File: config.mk
export PLATFORM = ihp-sg13g2
export DESIGN_NAME = fp_add
export DESIGN_NICKNAME = d
export VERILOG_FILES = /design/src/rtl/fp_add_pkg.sv /design/src/rtl/fp_add_norm.sv /design/src/rtl/fp_add.sv
export SDC_FILE = /design/constraint.sdc
export NUM_CORES = 1
export LEC_CHECK = 0
export ABC_AREA = 1
export BUFFER_PORTS_ARGS = -buffer_cell sg13g2_buf_2
export CAP_MARGIN = 40
export CORE_AREA = 18 18 245 248
export CTS_CLUSTER_SIZE = 5
export DETAILED_ROUTE_END_ITERATION = 10
export DIE_AREA = 0 0 263 266
export PLACE_DENSITY = 0.73
export REMOVE_ABC_BUFFERS = 1
export SLEW_MARGIN = 40
export SYNTH_ARGS = -nofsm -noshare
export SYNTH_HDL_FRONTEND = slang
export SYNTH_HIERARCHICAL = 1
export SYNTH_SLANG_ARGS = --single-unit
File: constraint.sdc
create_clock -name clk -period 21.8 [get_ports clk]
set_input_delay 5.45 -clock clk [delete_from_list [all_inputs] [get_ports clk]]
set_output_delay 5.45 -clock clk [all_outputs]
set_load 0.02 [all_outputs]
File: src/rtl/fp_add_pkg.sv
// fp_add_pkg: shared constants, the unpacked-operand type and the unpack helper for the
// binary32 adder. No ports; imported by fp_add and fp_add_norm.
package fp_add_pkg;

    localparam int unsigned EXP_W    = 8;
    localparam int unsigned FRAC_W   = 23;
    localparam int unsigned EXP_BIAS = 127;
    localparam logic [EXP_W-1:0] EXP_MAX = 8'hFF;
    localparam logic [31:0] QNAN = 32'h7FC00000;

    typedef struct packed {
        logic              sign;
        logic [EXP_W-1:0]  exp;
        logic [FRAC_W:0]   mant;     // hidden bit included; zero for zero/subnormal
        logic              is_zero;  // true zero or subnormal (flushed)
        logic              is_inf;
        logic              is_nan;
    } fp_unpacked_t;

    function automatic fp_unpacked_t fp_unpack(input logic [31:0] x);
        fp_unpacked_t u;
        u.sign    = x[31];
        u.is_zero = (x[30:23] == '0);
        u.is_inf  = (x[30:23] == EXP_MAX) && (x[22:0] == '0);
        u.is_nan  = (x[30:23] == EXP_MAX) && (x[22:0] != '0);
        // Subnormals are flushed: exponent and significand both forced to zero.
        u.exp     = u.is_zero ? '0 : x[30:23];
        u.mant    = u.is_zero ? '0 : {1'b1, x[22:0]};
        return u;
    endfunction

endpackage

File: src/rtl/fp_add_norm.sv
// fp_add_norm: combinational leading-zero count and normalize shift.
// Ports:
//   sum     in  28  raw significand sum {carry, mant[23:0], guard, round, sticky}
//   norm    out 27  normalized {mant[23:0], guard, round, sticky}
//   carry   out 1   sum overflowed into bit 27 (normalized by a right shift of one)
//   lzc     out 5   left shift applied when no carry (27 when sum is zero)
//   is_zero out 1   sum is exactly zero
module fp_add_norm
    import fp_add_pkg::*;
(
    input  logic [27:0] sum,
    output logic [26:0] norm,
    output logic        carry,
    output logic [4:0]  lzc,
    output logic        is_zero
);

    logic found;

    always_comb begin
        carry   = sum[27];
        is_zero = (sum == '0);
        lzc     = 5'd0;
        found   = 1'b0;
        for (int i = 26; i >= 0; i--) begin
            if (!found) begin
                if (sum[i]) begin
                    found = 1'b1;
                end else begin
                    lzc = lzc + 5'd1;
                end
            end
        end
        if (carry) begin
            // Bit shifted out of the bottom folds into sticky.
            norm = {sum[27:2], sum[1] | sum[0]};
            lzc  = 5'd0;
        end else begin
            norm = sum[26:0] << lzc;
        end
    end

endmodule

File: src/rtl/fp_add.sv
// fp_add: two-stage pipelined IEEE-754 binary32 adder, round-to-nearest-even, flush-to-zero.
// Ports:
//   clk       in  1   clock, rising edge
//   rst       in  1   asynchronous active-high reset
//   in_valid  in  1   a/b valid this cycle
//   a, b      in  32  binary32 addends
//   out_valid out 1   result valid this cycle (2 cycles after in_valid)
//   result    out 32  registered sum, holds while out_valid is low
module fp_add
    import fp_add_pkg::*;
(
    input  logic        clk,
    input  logic        rst,
    input  logic        in_valid,
    input  logic [31:0] a,
    input  logic [31:0] b,
    output logic        out_valid,
    output logic [31:0] result
);

    // ---------------- Stage 1: unpack, swap, align, add ----------------
    fp_unpacked_t ua, ub;
    logic        a_ge_b;
    logic        big_sign;
    logic [7:0]  big_exp, sml_exp, exp_diff;
    logic [23:0] big_mant, sml_mant;
    logic        sml_zero;
    logic [49:0] sml_wide;
    logic [26:0] big_ext, sml_ext;
    logic        eff_sub;
    logic [27:0] sum;
    logic        special;
    logic [31:0] special_res;

    always_comb begin
        ua       = fp_unpack(a);
        ub       = fp_unpack(b);
        a_ge_b   = {ua.exp, ua.mant} >= {ub.exp, ub.mant};
        big_sign = a_ge_b ? ua.sign : ub.sign;
        big_exp  = a_ge_b ? ua.exp  : ub.exp;
        big_mant = a_ge_b ? ua.mant : ub.mant;
        sml_exp  = a_ge_b ? ub.exp  : ua.exp;
        sml_mant = a_ge_b ? ub.mant : ua.mant;
        sml_zero = a_ge_b ? ub.is_zero : ua.is_zero;
        exp_diff = big_exp - sml_exp;

        // Upper 26 bits keep mant+guard+round; everything below collapses into sticky.
        sml_wide = {sml_mant, 26'd0} >> exp_diff;
        if (exp_diff >= 8'd26) begin
            sml_ext = {26'd0, ~sml_zero};
        end else begin
            sml_ext = {sml_wide[49:24], |sml_wide[23:0]};
        end
        big_ext = {big_mant, 3'b000};
        eff_sub = ua.sign ^ ub.sign;
        // big >= small by construction, so the difference never goes negative.
        sum = eff_sub ? ({1'b0, big_ext} - {1'b0, sml_ext})
                      : ({1'b0, big_ext} + {1'b0, sml_ext});

        special     = 1'b1;
        special_res = '0;
        if (ua.is_nan || ub.is_nan || (ua.is_inf && ub.is_inf && eff_sub)) begin
            special_res = QNAN;
        end else if (ua.is_inf) begin
            special_res = {ua.sign, EXP_MAX, 23'd0};
        end else if (ub.is_inf) begin
            special_res = {ub.sign, EXP_MAX, 23'd0};
        end else if (ua.is_zero && ub.is_zero) begin
            special_res = {ua.sign & ub.sign, 31'd0};
        end else if (ua.is_zero) begin
            special_res = b;
        end else if (ub.is_zero) begin
            special_res = a;
        end else begin
            special = 1'b0;
        end
    end

    logic        s1_valid_q;
    logic        s1_special_q;
    logic [31:0] s1_special_res_q;
    logic        s1_sign_q;
    logic [7:0]  s1_exp_q;
    logic [27:0] s1_sum_q;

    always_ff @(posedge clk or posedge rst) begin
        if (rst) begin
            s1_valid_q       <= 1'b0;
            s1_special_q     <= 1'b0;
            s1_special_res_q <= '0;
            s1_sign_q        <= 1'b0;
            s1_exp_q         <= '0;
            s1_sum_q         <= '0;
        end else begin
            s1_valid_q <= in_valid;
            if (in_valid) begin
                s1_special_q     <= special;
                s1_special_res_q <= special_res;
                s1_sign_q        <= big_sign;
                s1_exp_q         <= big_exp;
                s1_sum_q         <= sum;
            end
        end
    end

    // ---------------- Stage 2: normalize, round, pack ----------------
    logic [26:0]       norm;
    logic              carry;
    logic [4:0]        lzc;
    logic              sum_zero;

    fp_add_norm u_norm (
        .sum     (s1_sum_q),
        .norm    (norm),
        .carry   (carry),
        .lzc     (lzc),
        .is_zero (sum_zero)
    );

    logic signed [9:0] exp_n, exp_r;
    logic              round_up;
    logic [24:0]       mant_r;
    logic [22:0]       frac_r;
    logic [31:0]       packed_res;

    always_comb begin
        exp_n    = $signed({2'b00, s1_exp_q}) + $signed({9'd0, carry}) - $signed({5'd0, lzc});
        // RNE: round up above half, or at exactly half when the LSB is odd.
        round_up = norm[2] & (norm[1] | norm[0] | norm[3]);
        mant_r   = {1'b0, norm[26:3]} + {24'd0, round_up};
        if (mant_r[24]) begin
            exp_r  = exp_n + 10'sd1;
            frac_r = mant_r[23:1];
        end else begin
            exp_r  = exp_n;
            frac_r = mant_r[22:0];
        end

        if (s1_special_q) begin
            packed_res = s1_special_res_q;
        end else if (sum_zero) begin
            packed_res = '0;
        end else if (exp_r >= 10'sd255) begin
            packed_res = {s1_sign_q, EXP_MAX, 23'd0};
        end else if (exp_r <= 10'sd0) begin
            packed_res = {s1_sign_q, 31'd0};
        end else begin
            packed_res = {s1_sign_q, exp_r[7:0], frac_r};
        end
    end

    logic        out_valid_q;
    logic [31:0] result_q;

    always_ff @(posedge clk or posedge rst) begin
        if (rst) begin
            out_valid_q <= 1'b0;
            result_q    <= '0;
        end else begin
            out_valid_q <= s1_valid_q;
            if (s1_valid_q) begin
                result_q <= packed_res;
            end
        end
    end

    assign out_valid = out_valid_q;
    assign result    = result_q;

endmodule

File: ihp-sg13g2_excerpts/config.mk
# Some lines of ihp-sg13g2/config.mk
# The design's config.mk overrides what is set with ?=.
export DONT_USE_CELLS += \
sg13g2_lgcp_1 \
sg13g2_sighold \
sg13g2_slgcp_1 \
sg13g2_dfrbp_2
export CORE_MARGIN ?= 17.5
export PLACE_DENSITY ?= 0.65
export MIN_ROUTING_LAYER    ?= Metal2
export MAX_ROUTING_LAYER    ?= Metal5
File: ihp-sg13g2_excerpts/tech.lef
# Some lines of ihp-sg13g2/lef/sg13g2_tech.lef
LAYER Metal2
  TYPE ROUTING ;
  DIRECTION VERTICAL ;
  PITCH 0.48 ;
  WIDTH 0.20 ;
END Metal2
LAYER Metal3
  TYPE ROUTING ;
  DIRECTION HORIZONTAL ;
  PITCH 0.42 ;
  WIDTH 0.20 ;
END Metal3
LAYER Metal4
  TYPE ROUTING ;
  DIRECTION VERTICAL ;
  PITCH 0.48 ;
  WIDTH 0.20 ;
END Metal4
LAYER Metal5
  TYPE ROUTING ;
  DIRECTION HORIZONTAL ;
  PITCH 0.42 ;
  WIDTH 0.20 ;
END Metal5
# Some lines of ihp-sg13g2/lef/sg13g2_stdcell.lef
SITE CoreSite
  CLASS CORE ;
  SIZE 0.48 BY 3.78 ;
END CoreSite
File: ihp-sg13g2_excerpts/setRC.tcl
# Some lines of ihp-sg13g2/setRC.tcl
# kohm/um and pF/um, for estimates until the routed wires are extracted.
set_layer_rc -layer Metal2 -resistance 2.53519E-03 -capacitance 1.69121E-04
set_layer_rc -layer Metal3 -resistance 1.54329E-03 -capacitance 1.82832E-04
set_layer_rc -layer Metal4 -resistance 6.31424E-04 -capacitance 1.66454E-04
set_layer_rc -layer Metal5 -resistance 6.84051E-04 -capacitance 8.57431E-05
set_wire_rc -signal -resistance 2.07259E-03 -capacitance 1.73072E-04
set_wire_rc -clock -resistance 2.48603E-03 -capacitance 1.44812E-04
File: ihp-sg13g2_excerpts/cells.lib
/* Parts of the Liberty data used for synthesis and timing (excerpt, values as in the source). It
   holds, for a selection of cell families, the type with the most instances after synthesis of the
   first run. Some cells of the worst setup path after layout of the first run are included. Delay
   tables are given for some arcs of that path, cut to the rows and columns near its slews and
   loads. Of an arc's conditions, only those that set its delay on the path are kept. Other cells,
   attributes and tables are omitted. */
/* ihp-sg13g2/lib/sg13g2_stdcell_typ_1p20V_25C.lib */
library (sg13g2_stdcell_typ_1p20V_25C) {
  delay_model : table_lookup;
  capacitive_load_unit (1,pf);
  leakage_power_unit : "1pW";
  time_unit : "1ns";
  voltage_unit : "1V";
  input_threshold_pct_fall : 50;
  input_threshold_pct_rise : 50;
  nom_temperature : 25;
  nom_voltage : 1.2;
  output_threshold_pct_fall : 50;
  output_threshold_pct_rise : 50;
  slew_lower_threshold_pct_fall : 20;
  slew_lower_threshold_pct_rise : 20;
  slew_upper_threshold_pct_fall : 80;
  slew_upper_threshold_pct_rise : 80;
  operating_conditions (sg13g2_stdcell_typ_1p20V_25C) {
    process : 1;
    temperature : 25;
    voltage : 1.2;
  }
  lu_table_template (TIMING_DELAY_7x7ds1) {
    variable_1 : input_net_transition;
    variable_2 : total_output_net_capacitance;
  }
  cell (sg13g2_a21oi_1) {
    area : 9.072;
    pin (Y) {
      direction : "output";
      function : "!((A1*A2)+B1)";
      timing () {
        related_pin : "B1";
        timing_sense : negative_unate;
        timing_type : combinational;
        when : "(A1 * !A2)";
        cell_rise (TIMING_DELAY_7x7ds1) {
          index_1 ("0.0186, 0.0966, 0.174");
          index_2 ("0.001, 0.0234, 0.039");
          values ( \
            "0.0442518, 0.177882, 0.26846", \
            "0.0714742, 0.213119, 0.303945", \
            "0.0880628, 0.246723, 0.338496" \
          );
        }
      }
    }
    pin (A1) {
      direction : "input";
      capacitance : 0.00301392;
    }
    pin (A2) {
      direction : "input";
      capacitance : 0.00304949;
    }
    pin (B1) {
      direction : "input";
      capacitance : 0.00287829;
    }
  }
  cell (sg13g2_buf_2) {
    area : 9.072;
    pin (X) {
      direction : "output";
      function : "A";
      timing () {
        related_pin : "A";
        timing_sense : positive_unate;
        timing_type : combinational;
        cell_fall (TIMING_DELAY_7x7ds1) {
          index_1 ("0.0186, 0.0966");
          index_2 ("0.001, 0.0468");
          values ( \
            "0.0610477, 0.122568", \
            "0.0973287, 0.160149" \
          );
        }
      }
    }
    pin (A) {
      direction : "input";
      capacitance : 0.00261926;
    }
  }
  cell (sg13g2_inv_1) {
    area : 5.4432;
    cell_leakage_power : 63.0032;
    pin (Y) {
      direction : "output";
      function : "!(A)";
      timing () {
        related_pin : "A";
        timing_sense : negative_unate;
        timing_type : combinational;
        cell_rise (TIMING_DELAY_7x7ds1) {
          index_1 ("0.0186, 0.0966");
          index_2 ("0.001, 0.0234");
          values ( \
            "0.0205647, 0.0848969", \
            "0.0398334, 0.127379" \
          );
        }
      }
    }
    pin (A) {
      direction : "input";
      capacitance : 0.00286745;
    }
  }
  cell (sg13g2_nand2_1) {
    area : 7.2576;
    cell_leakage_power : 81.2456;
    pin (Y) {
      direction : "output";
      function : "!(A*B)";
    }
    pin (A) {
      direction : "input";
      capacitance : 0.00288593;
    }
    pin (B) {
      direction : "input";
      capacitance : 0.00297812;
    }
  }
  cell (sg13g2_nand3_1) {
    area : 9.072;
    pin (Y) {
      direction : "output";
      function : "!(A*B*C)";
      timing () {
        related_pin : "B";
        timing_sense : negative_unate;
        timing_type : combinational;
        cell_fall (TIMING_DELAY_7x7ds1) {
          index_1 ("0.0186, 0.0966");
          index_2 ("0.001, 0.0234, 0.039");
          values ( \
            "0.0533148, 0.188643, 0.281644", \
            "0.0793009, 0.223065, 0.316535" \
          );
        }
      }
    }
    pin (A) {
      direction : "input";
      capacitance : 0.00287977;
    }
    pin (B) {
      direction : "input";
      capacitance : 0.00300949;
    }
    pin (C) {
      direction : "input";
      capacitance : 0.00297917;
    }
  }
  cell (sg13g2_nor2_1) {
    area : 7.2576;
    cell_leakage_power : 82.9235;
    pin (Y) {
      direction : "output";
      function : "!(A+B)";
      timing () {
        related_pin : "B";
        timing_sense : negative_unate;
        timing_type : combinational;
        cell_rise (TIMING_DELAY_7x7ds1) {
          index_1 ("0.0186, 0.0966, 0.174");
          index_2 ("0.001, 0.0234");
          values ( \
            "0.0354437, 0.167884", \
            "0.0583183, 0.203188", \
            "0.0706742, 0.236449" \
          );
        }
        cell_fall (TIMING_DELAY_7x7ds1) {
          index_1 ("0.0186, 0.0966");
          index_2 ("0.001, 0.0234");
          values ( \
            "0.0219387, 0.0737406", \
            "0.0431965, 0.119781" \
          );
        }
      }
    }
    pin (A) {
      direction : "input";
      capacitance : 0.00304068;
    }
    pin (B) {
      direction : "input";
      capacitance : 0.00291906;
    }
  }
  cell (sg13g2_xnor2_1) {
    area : 14.5152;
    pin (Y) {
      direction : "output";
      function : "!(A^B)";
      timing () {
        related_pin : "B";
        timing_sense : non_unate;
        timing_type : combinational;
        cell_rise (TIMING_DELAY_7x7ds1) {
          index_1 ("0.0186, 0.0966, 0.174");
          index_2 ("0.001, 0.0234");
          values ( \
            "0.04714, 0.18021", \
            "0.0754391, 0.216223", \
            "0.0931871, 0.250497" \
          );
        }
      }
    }
    pin (A) {
      direction : "input";
      capacitance : 0.00562179;
    }
    pin (B) {
      direction : "input";
      capacitance : 0.00508831;
    }
  }
}
# == After elaboration in Yosys (flattened, before gate mapping) ==
# Cells that the tools add are included.
# word_totals
reg_bits,104
word_cells,209
# classes
n_addsub,33
order_cmp,4
eq_ne,2
n_shift,2
mux,136
bitwise,7
n_reduce_logical,17
# op_table
operator,n
2-to-1 mux 5 bit,53
2-to-1 mux 32 bit,8
adder 5 x 1 -> 5 bit (second input constant),25
2-to-1 mux 24 bit,4
2-to-1 mux 31 bit,2
2-to-1 mux 1 bit,60
2-to-1 mux 27 bit,2
>> shifter 50 x 8 -> 50 bit,1
zero test 23 bit,2
nonzero test 23 bit,2
>= comparator 32 bit,1
2-to-1 mux 8 bit,4
adder 27 x 27 -> 28 bit,1
zero test 28 bit,1
2-to-1 mux 28 bit,1
subtractor 27 x 27 -> 28 bit,1
left shift 27 x 5 -> 27 bit,1
adder 24 x 1 -> 25 bit,1
OR reduction 24 bit,1
2-to-1 mux 23 bit,1
equality test 8 bit (second input constant),2
zero test 8 bit,2
adder 10 x 2 -> 10 bit (second input constant),1
>= comparator 10 x 9 -> 1 bit (second input constant),1
13 further kinds,23

# == Logic depth before layout (Yosys ltp) ==
# Gate-level depths: netlist of the first run.
# logic_depth
depth_word,91
mapped_depth,92
depth_no_buf,90

# == Modules after synthesis ==
# The synthesis of the first run kept the hierarchy.
# modules_own_cells
module,n_inst,cells_per_inst,area_each_um2,seq_area_each_um2
fp_add,1,1890,21791.1,5094.8
fp_add_norm,1,449,3712.0,0.0

# == Least setup slack after synthesis of the first run ==
# OpenSTA, ideal clock, no wires.
# synth_timing
path_type,in2reg
start,input a[30]
end,register s1_sum_q[22]
setup_time_ps,117
arrival_time_ps,9390
slack_ps,12293
cell_stages,75
path_buffers,4
cell_sequence,buf_16 nor2_2 nand2_2 inv_2 nand2_2 buf_16 nand2_2 nand2_1 nand2_2 nand2_2 nand2_2 nand2_2 nand2_2 nand2_2 nand2_2 nand2_1 nand2_2 nand2_2 [39 not listed] nand2_2 nand2_2 nand2_2 nand2_2 nand2_2 nand2_2 nand2_2 nand2_2 nand2_2 nand2_2 nand2_1 nand2_2 nand2_2 nand2_2 nand2_1 nand2_2 nand3_1 nand2_2
# synth_via
elab_chain_len,10
word_cells_on_any_way,18
cone_classes,add/sub: 3; order compare: 2; shift: 1; mux: 9; bitwise: 1; reduce/logical: 2
# synth_lines
element,line,source
"start, declared",fp_add.sv:15,"input logic [31:0] a,"
zero test 8 bit,fp_add_pkg.sv:23,u.is_zero = (x[30:23] == '0);
2-to-1 mux 24 bit / 2-to-1 mux 8 bit (equally long branches),"fp_add_pkg.sv:28, fp_add_pkg.sv:27",
>= comparator 32 bit,fp_add.sv:38,"a_ge_b = {ua.exp, ua.mant} >= {ub.exp, ub.mant};"
2-to-1 mux 8 bit (on tied branches),"fp_add.sv:40, fp_add.sv:42",
subtractor 8 bit,fp_add.sv:45,exp_diff = big_exp - sml_exp;
>> shifter 50 x 8 -> 50 bit,fp_add.sv:48,"sml_wide = {sml_mant, 26'd0} >> exp_diff;"
OR reduction 24 bit,fp_add.sv:52,"sml_ext = {sml_wide[49:24], |sml_wide[23:0]};"
2-to-1 mux 27 bit,fp_add.sv:49,if (exp_diff >= 8'd26) begin
adder 27 x 27 -> 28 bit / subtractor 27 x 27 -> 28 bit (equally long branches),"fp_add.sv:58, fp_add.sv:57",
2-to-1 mux 28 bit *,fp_add.sv:57,"sum = eff_sub ? ({1'b0, big_ext} - {1'b0, sml_ext})"
"end signal, assigned",fp_add.sv:101,s1_sum_q <= sum;
"end, declared",fp_add.sv:84,logic [27:0] s1_sum_q;
# Every way passes the cells marked *; elsewhere a longest branch is shown, timed or not.
# A chain may end at the register's enable or synchronous reset.

# == Worst setup path in the final report of the first run ==
# layout_timing
start,input b[26]
end,register s1_sum_q[17]
# layout_via
elab_chain_len,10
word_cells_on_any_way,18
cone_classes,add/sub: 3; order compare: 2; shift: 1; mux: 9; bitwise: 1; reduce/logical: 2
# layout_lines
element,line,source
"start, declared",fp_add.sv:16,"input logic [31:0] b,"
zero test 8 bit,fp_add_pkg.sv:23,
2-to-1 mux 24 bit / 2-to-1 mux 8 bit (equally long branches),"fp_add_pkg.sv:28, fp_add_pkg.sv:27",
>= comparator 32 bit,fp_add.sv:38,
2-to-1 mux 8 bit (on tied branches),"fp_add.sv:40, fp_add.sv:42",
subtractor 8 bit,fp_add.sv:45,
>> shifter 50 x 8 -> 50 bit,fp_add.sv:48,
OR reduction 24 bit,fp_add.sv:52,
2-to-1 mux 27 bit,fp_add.sv:49,
adder 27 x 27 -> 28 bit / subtractor 27 x 27 -> 28 bit (equally long branches),"fp_add.sv:58, fp_add.sv:57",
2-to-1 mux 28 bit *,fp_add.sv:57,
# Marked as above.

# == The excerpt's cells in the synthesized netlist of the first run ==
# synth_cell_usage
cell,n,area_um2
nand2_1,382,2772.4
nand3_1,341,3093.6
inv_1,284,1545.9
nor2_1,242,1756.3
a21oi_1,126,1143.1
xnor2_1,28,406.4
buf_2,9,81.6
types not in the excerpt (28),927,14703.8
all cells,2339,25503.1

# == Cell delays on the worst setup path of the routed design of the first run ==
# With extracted wires. A load is pins plus wire; the timer also models wire resistance, so a delay can differ from the table's value at that load.
# layout_launch
path_type,in2reg
input_arrival_ns,5.4500
# layout_path_arcs
cell,pins,edges,wire_delay_in_ns,input_transition_ns,fanout,load_pF,arc_delay_ns
buf_2,A->X,fall->fall,0.0000,0.0001,4,0.0240,0.0831
nor2_1,A->Y,fall->rise,0.0002,0.0480,1,0.0085,0.0958
nand2_2,A->Y,rise->fall,0.0001,0.0882,1,0.0066,0.0608
nor2_2,B->Y,fall->rise,0.0000,0.0434,6,0.0280,0.1235
buf_1,A->X,rise->rise,0.0004,0.1304,8,0.0488,0.2290
buf_1,A->X,rise->rise,0.0008,0.2034,8,0.0509,0.2531
nor2_2,B->Y,rise->fall,0.0008,0.2122,4,0.0168,0.1011
inv_1,A->Y,fall->rise,0.0002,0.0720,2,0.0074,0.0568
nor2_1,B->Y,rise->fall,0.0000,0.0464,2,0.0088,0.0504
a21oi_1,B1->Y,fall->rise,0.0001,0.0614,1,0.0064,0.0922
nand3_1,B->Y,rise->fall,0.0001,0.0824,1,0.0053,0.1019
nor2_1,B->Y,fall->rise,0.0001,0.0819,1,0.0077,0.0968
[42 not listed],n/a,n/a,n/a,n/a,n/a,n/a,n/a
nand2_2,A->Y,rise->fall,0.0000,0.0386,2,0.0111,0.0564
nand2_2,A->Y,fall->rise,0.0001,0.0465,1,0.0087,0.0396
nand2_2,A->Y,rise->fall,0.0002,0.0400,2,0.0104,0.0552
nand2_2,A->Y,fall->rise,0.0000,0.0448,1,0.0064,0.0353
nand2_2,A->Y,rise->fall,0.0000,0.0380,3,0.0200,0.0768
nand2_2,A->Y,fall->rise,0.0004,0.0729,1,0.0074,0.0450
nand2_2,A->Y,rise->fall,0.0001,0.0389,3,0.0236,0.0852
nand2_2,A->Y,fall->rise,0.0004,0.0852,1,0.0072,0.0479
nand2_2,A->Y,rise->fall,0.0001,0.0369,3,0.0198,0.0758
a21oi_2,A1->Y,fall->rise,0.0002,0.0748,1,0.0058,0.0753
xnor2_1,B->Y,rise->rise,0.0000,0.0638,1,0.0155,0.1523
a21oi_1,A1->Y,rise->fall,0.0003,0.1630,1,0.0024,0.0922
# layout_path_end
arrival_time_ns,10.8927
t_required_ns,21.9694
slack_ns,11.0767

==> results of run 1 <==
through the flow:
step                       util  instances  setup slack, ns  power, W
final                     0.505       2480            11.08  0.000900
after global routing      0.505       2480            10.55  0.000954
after CTS                 0.505       2480            11.19  0.000895
after detailed placement  0.490       2455            10.90  0.000725
after global placement    0.490       2455            11.14  0.000716
after floorplan               -       2216            11.12  0.000607
placed cells by master (no fill, tap or decap), types with 4 or more instances in the layout:
cell type / count
buf_1: 140
dfrbpq_1: 104
inv_4: 12
xnor2_1: 28
a22oi_1: 50
and3_1: 4
xor2_1: 27
inv_1: 292
a21oi_2: 14
nand2b_2: 8
nand2_1: 382
a21o_1: 16
nor2b_1: 18
nor3_1: 27
nor4_1: 16
o21ai_1: 185
nand4_1: 13
buf_16: 16
nand3_1: 341
nand2b_1: 27
nand2_2: 188
nand3b_1: 5
and2_1: 17
nor2_2: 45
inv_2: 21
buf_2: 99
nor2_1: 242
a21oi_1: 126
nor2b_2: 6
layer usage:
layer   vias to the layer above  share of wire
Metal4                       18          0.084
Metal2                     7355           0.49
Metal5                        -        0.00079
Metal3                      839           0.43
Metal1                     7903              -
worst max-delay path, delay by kind of cell:
family                 cells  cell delay [ns]
XOR/XNOR                   1             0.15
AO/OA/AOI/OAI              4             0.34
buffers and inverters      8             1.32
AND/OR/NAND/NOR           53             3.66
registers in the layout, summed over array words and instances, names as in the netlist:
name,count
s1_special_res_q,32
s1_sum_q,28
s1_valid_q,1
out_valid,1
s1_sign_q,1
result,32
s1_special_q,1
s1_exp_q,8
final timing paths:
| check | startpoint | endpoint | slack, ns | depth (start not counted) |
|---|---|---|---|---|
| worst max-delay path | b[26] | s1_sum_q[17] | 11.08 | 66 |
| worst min-delay path | s1_valid_q | out_valid | 0.20 | 0 |
| worst max register to register | s1_sum_q[25] | result[11] | 12.70 | 80 |
| worst min register to register | s1_valid_q | out_valid | 0.20 | 0 |
| max in group asynchronous | rst | s1_sum_q[1] | 15.29 | 6 |
| min in group asynchronous | rst | result[27] | 5.48 | 2 |
kinds of logic after synthesis:
| family | count (synthesis) | share of synthesized area |
|---|---|---|
| AND/OR/NAND/NOR | 1341 | 0.456 |
| buffers and inverters | 440 | 0.160 |
| AO/OA/AOI/OAI | 396 | 0.151 |
| flip-flops | 104 | 0.200 |
| XOR/XNOR | 55 | 0.0313 |
| multiplexers | 3 | 0.00235 |
power groups by stage:
stage	Sequential, W	Clock (W)	Combinational [W]
floorplan	0.000333	0	0.000274
global placement	0.000329	0	0.000387
detailed placement	0.000330	0	0.000395
CTS	0.000329	0.000170	0.000396
global route	0.000332	0.000178	0.000444
finish	0.000328	0.000170	0.000402
cell type report:
cell class,instances,area [sq um]
clock buffer,17,749
clock inverter,8,43.5
fill,3237,25400
inverter,317,1830
multi-input combinational,1795,16300
sequential,104,5090
timing repair buffer,239,1910
==> impl_metrics.tcl, run 1 <==
set metrics [dict create \
    status "finished, violations left" \
    violations "max-fanout violations" \
    grt_pass1_wl_um 95000 \
    core_area_sq_um 51400 \
    drt_iter0_drc 1281 \
    synth_ff_type "dfrbpq_1" \
    drv_fanout 1 \
    nNetsFinal 2541 \
    dp_hpwl_um 53400 \
    path_class "input port to register" \
    synth_most_common_cell "nand2_1" \
    setup_tns_ns 0 \
    slew_violations 0 \
    fmax_ghz 0.0933 \
    synthTopCellsByCount "nand2_1, nand3_1, inv_1" \
    cp.required_ns 21.97 \
    min_period_ns 10.72 \
    drtPass1Iterations 7 \
    top_usage_layer "Metal2" \
    drt-metal2-wl_um 30100 \
    p_comb_frac 0.447 \
    p_int_w 0.000554 \
    p_clk_frac 0.188 \
    grt_start_max_net_pins 17 \
    wl_um 61700 \
    yosysSeqAreaShare 0.200 \
    worstSetupStartpointType "input port" \
    initial_utilization 0.496 \
    p_sw_w 0.000345 \
    leakagePower_nw 1690 \
    vias 16100 \
    metal3WireLength_um 26400 \
    wl_per_cell_um 24.9 \
    synth_top_cell_by_area "dfrbpq_1" \
    ys_ff_latch 104 \
    vdd_drop_max_mv 1.12 \
    syn_inst 2339 \
    drive_above_1_share 0.169 \
    cts_sinks 104 \
    worst_slew_pin_slew_ns 0.477 \
    ios 100 \
    use_metal3 0.174 \
    syn_area_per_cell_sq_um 10.9 \
    rows 60 \
    io_buffers 99 \
    dpl_cell_area_sq_um 25200 \
    clock_skew_ns 0.00750 \
    track_usage 0.114 \
    slowest_stage "buf_1" \
    postCtsResizedCells 0 \
    die_h_um 266 \
    drt_drc_violations_left 0 \
    cp-end-kind "register" \
    cts_buffers 17 \
    crit_path_max_incr_delay_ns 0.25 \
    clockBufferDepth 2 \
    cpMostUsedCell "nand2_2" \
    max-slew-margin-rel 0.810 \
    final_cell_area_sq_um 26000 \
    taps 0 \
    vias_per_cell 6.50 \
    finalSetupViolCount 0 \
    postCtsSetupRepairBufs 0 \
    pwr-share-seq 0.364 \
    swShare 0.383 \
    ys_warn_count 4 \
    wl_metal4_um 5180 \
    hp-class "register to register" \
    antenna_found_initial 0 \
    crit_fanout 8 \
    root_buffer "buf_8" \
    maxCapViolations 0 \
    fin_crit_sh 0.492 \
    dieArea_sq_um 70000 \
    whs_ns 0.203 \
    p_per_area_nw_per_um2 34.7 \
    ys_types 35 \
    antenna_left 0 \
    synth_area_sq_um 25500 \
    rsz0062_at_grt "no" \
    clk_latency_ns 0.30 \
    syn_to_final_growth_pct 1.76 \
    synth_area_leaders "dfrbpq_1, nand3_1, nand2_1" \
    clkTransAtPathRegs_ns 0.03 \
    finalWeightedCongestion 0.588 \
    grtUsagemetal4 0.0101 \
    antenna_cells 0 \
    grt_overflow_total 0 \
    cts_hold_buffers 0 \
    die_x_um 263 \
    metal2_usage 0.285 \
    grt_pass1_vias 14700 \
    finalHoldViolCount 0 \
    synth_top_area_frac 0.200 \
    ctsHtreeMaxLevel 4 \
    cp_data_arrival_time_ns 10.89 \
    tritoncts "done" \
]
(Power assumes the default switching activity.)
==> run 2, diff against run 1 <==
- PLACE_DENSITY: 0.73 -> 0.76
- clock period: 21.8 -> 8.7 ns (I/O delays scaled with it)
==> run 2 against run 1 <==
The flow still finishes with violations (max-fanout violations). Hold slack better by 0.0019 ns. Non-clock buffer count is 120 higher. Clock-buffer cell count did not move. Final cell count increased by 4.8%. Via count is 5.4% higher. Sequential power grew to 2.5 times the previous value. Critical path depth increased by 40. Flip-flop and latch count unchanged. Sequential share of layout area is 0.68 points lower. Critical path type is now register to register. Largest cell class unchanged.
==> impl_metrics.tcl, run 2 (same netlist as run 1, synthesis figures left out) <==
set metrics [dict create \
    status "finished, violations left" \
    track_usage 0.113 \
    n_fill_cell 3163 \
    core_area_sq_um 51400 \
    cpMostUsedCell "buf_1" \
    die_h_um 266 \
    vdd_drop_max_mv 3.94 \
    finalWeightedCongestion 0.550 \
    drt_iter0_drc 1619 \
    nNetsFinal 2661 \
    dieArea_sq_um 70000 \
    fmax_ghz 0.115 \
    slowest_stage "o21ai_1" \
    path_class "register to register" \
    taps 0 \
    grt_start_max_net_pins 17 \
    tritoncts "done" \
    root_buffer "buf_8" \
    pre_cts_ws_ns 0.197 \
    cp-end-kind "register" \
    rows 60 \
    finalHoldViolCount 0 \
    maxCapViolations 0 \
    violations "max-fanout violations" \
    layout.cells.most_common "nand2_1" \
    initial_utilization 0.496 \
    clockBufferDepth 2 \
    max-slew-margin-rel 0.776 \
    ctsHtreeMaxLevel 4 \
    vias_per_cell 6.54 \
    cts_sinks 104 \
    min_period_ns 8.68 \
    grt_overflow_total 0 \
    antenna_left 0 \
    leakagePower_nw 1640 \
    antenna_found_initial 0 \
    multi_input_area_sq_um 16400 \
    drt_drc_violations_left 0 \
    wl_um 64200 \
    hp-class "register to register" \
    io_buffers 99 \
    worst_slew_pin_slew_ns 0.563 \
    syn_to_final_growth_pct 5.49 \
    antenna_cells 0 \
    worstSetupStartpointType "register" \
    setup_tns_ns 0 \
    cp.required_ns 8.88 \
    drtPass1Iterations 5 \
    clock_skew_ns 0.0183 \
    drive_above_1_share 0.169 \
    drv_fanout 1 \
    clk_latency_ns 0.30 \
    vias 17000 \
    crit_fanout 5 \
    wl_per_cell_um 24.7 \
    die_x_um 263 \
    cp_data_arrival_time_ns 8.86 \
    slew_violations 0 \
    crit_path_max_incr_delay_ns 0.25 \
    dp_hpwl_um 52500 \
    grt_pass1_vias 14900 \
    fin_crit_sh 0.998 \
    layout_common_cells "nand2_1, nand3_1, inv_1" \
    seq_area_sq_um 5100 \
    setup_slack_ns 0.0184 \
    ios 100 \
    cts_buffers 17 \
    finalSetupViolCount 0 \
    clkTransAtPathRegs_ns 0.03 \
    grt_pass1_wl_um 95100 \
    p_per_area_nw_per_um2 85.3 \
]
==> run 2: cell types whose count changed in the layout (fill, tap and decap cells not counted), moves of 2 or more <==
cell      previous run  this run
nor2_1             242       240
buf_2               99       103
buf_1              140       255
dfrbpq_1           104       102
nand2_1            382       374
dfrbpq_2             0         2
nand2_2            188       196
nor2_2              45        47
==> run 2: routing by layer <==
metal	track usage	routed length, um	share of wire
Metal5	0	279	0.0043
Metal4	0.00869	7330	0.11
Metal3	0.173	26900	0.42
Metal2	0.285	29700	0.46
==> run 2: layout make-up <==
cell class,count,area share
Clock buffer,17,0.0279
Clock inverter,8,0.00162
Inverter,317,0.0680
Multi-Input combinational cell,1795,0.609
Sequential cell,104,0.189
Timing Repair Buffer,359,0.104
==> run 2: through the flow <==
| step | hold WS, ns | instances | utilization | cell area (sq um) | total power (W) |
|---|---|---|---|---|---|
| 6_report | 0.205 | 2600 | 0.524 | 26900 | 0.00230 |
| 5_1_grt | 0.211 | 2600 | 0.524 | 26900 | 0.00242 |
| 4_1_cts | 0.206 | 2481 | 0.505 | 26000 | 0.00225 |
| 3_5_place_dp | 0.197 | 2456 | 0.490 | 25200 | 0.00183 |
| 3_3_place_gp | 0.195 | 2456 | 0.490 | 25200 | 0.00180 |
| 2_1_floorplan | 0.193 | 2216 | - | 23200 | 0.00152 |
==> run 2: worst max-delay path: cells and delay by family, from the launching register on <==
kind / cells / cell delay (ns)
buffers and inverters: 80 / 5.82
AOI/OAI and AO/OA: 5 / 0.73
xor gates and xnor gates: 1 / 0.12
DFF: 1 / 0.20
and+or+nand+nor: 20 / 1.69
==> run 2: where the power goes <==
group          total (W)  internal [W]  switching [W]
Clock           0.000419      0.000278       0.000140
Combinational    0.00105      0.000363       0.000686
Sequential      0.000828      0.000760      0.0000676
Total            0.00230       0.00140       0.000893
==> run 2: timing repair <==
item	4_1_cts	5_1_grt
setup buffers	0	120
hold buffers	0	0
endpoints found under the hold margin	0	0
gates resized for setup	0	19
setup endpoints to repair	0	31
==> run 2: path summary, 6_finish.rpt <==
check / startpoint / end / slack, ns / cells after the start
setup / recovery: s1_sum_q[25] / result[14] / 0.02 / 106
hold / removal: s1_valid_q / out_valid / 0.20 / 0
setup reg to reg: s1_sum_q[25] / result[14] / 0.02 / 106
hold reg to reg: s1_valid_q / out_valid / 0.20 / 0
max in group asynchronous: rst / s1_sum_q[16] / 5.05 / 8
min in group asynchronous: rst / result[29] / 2.20 / 2
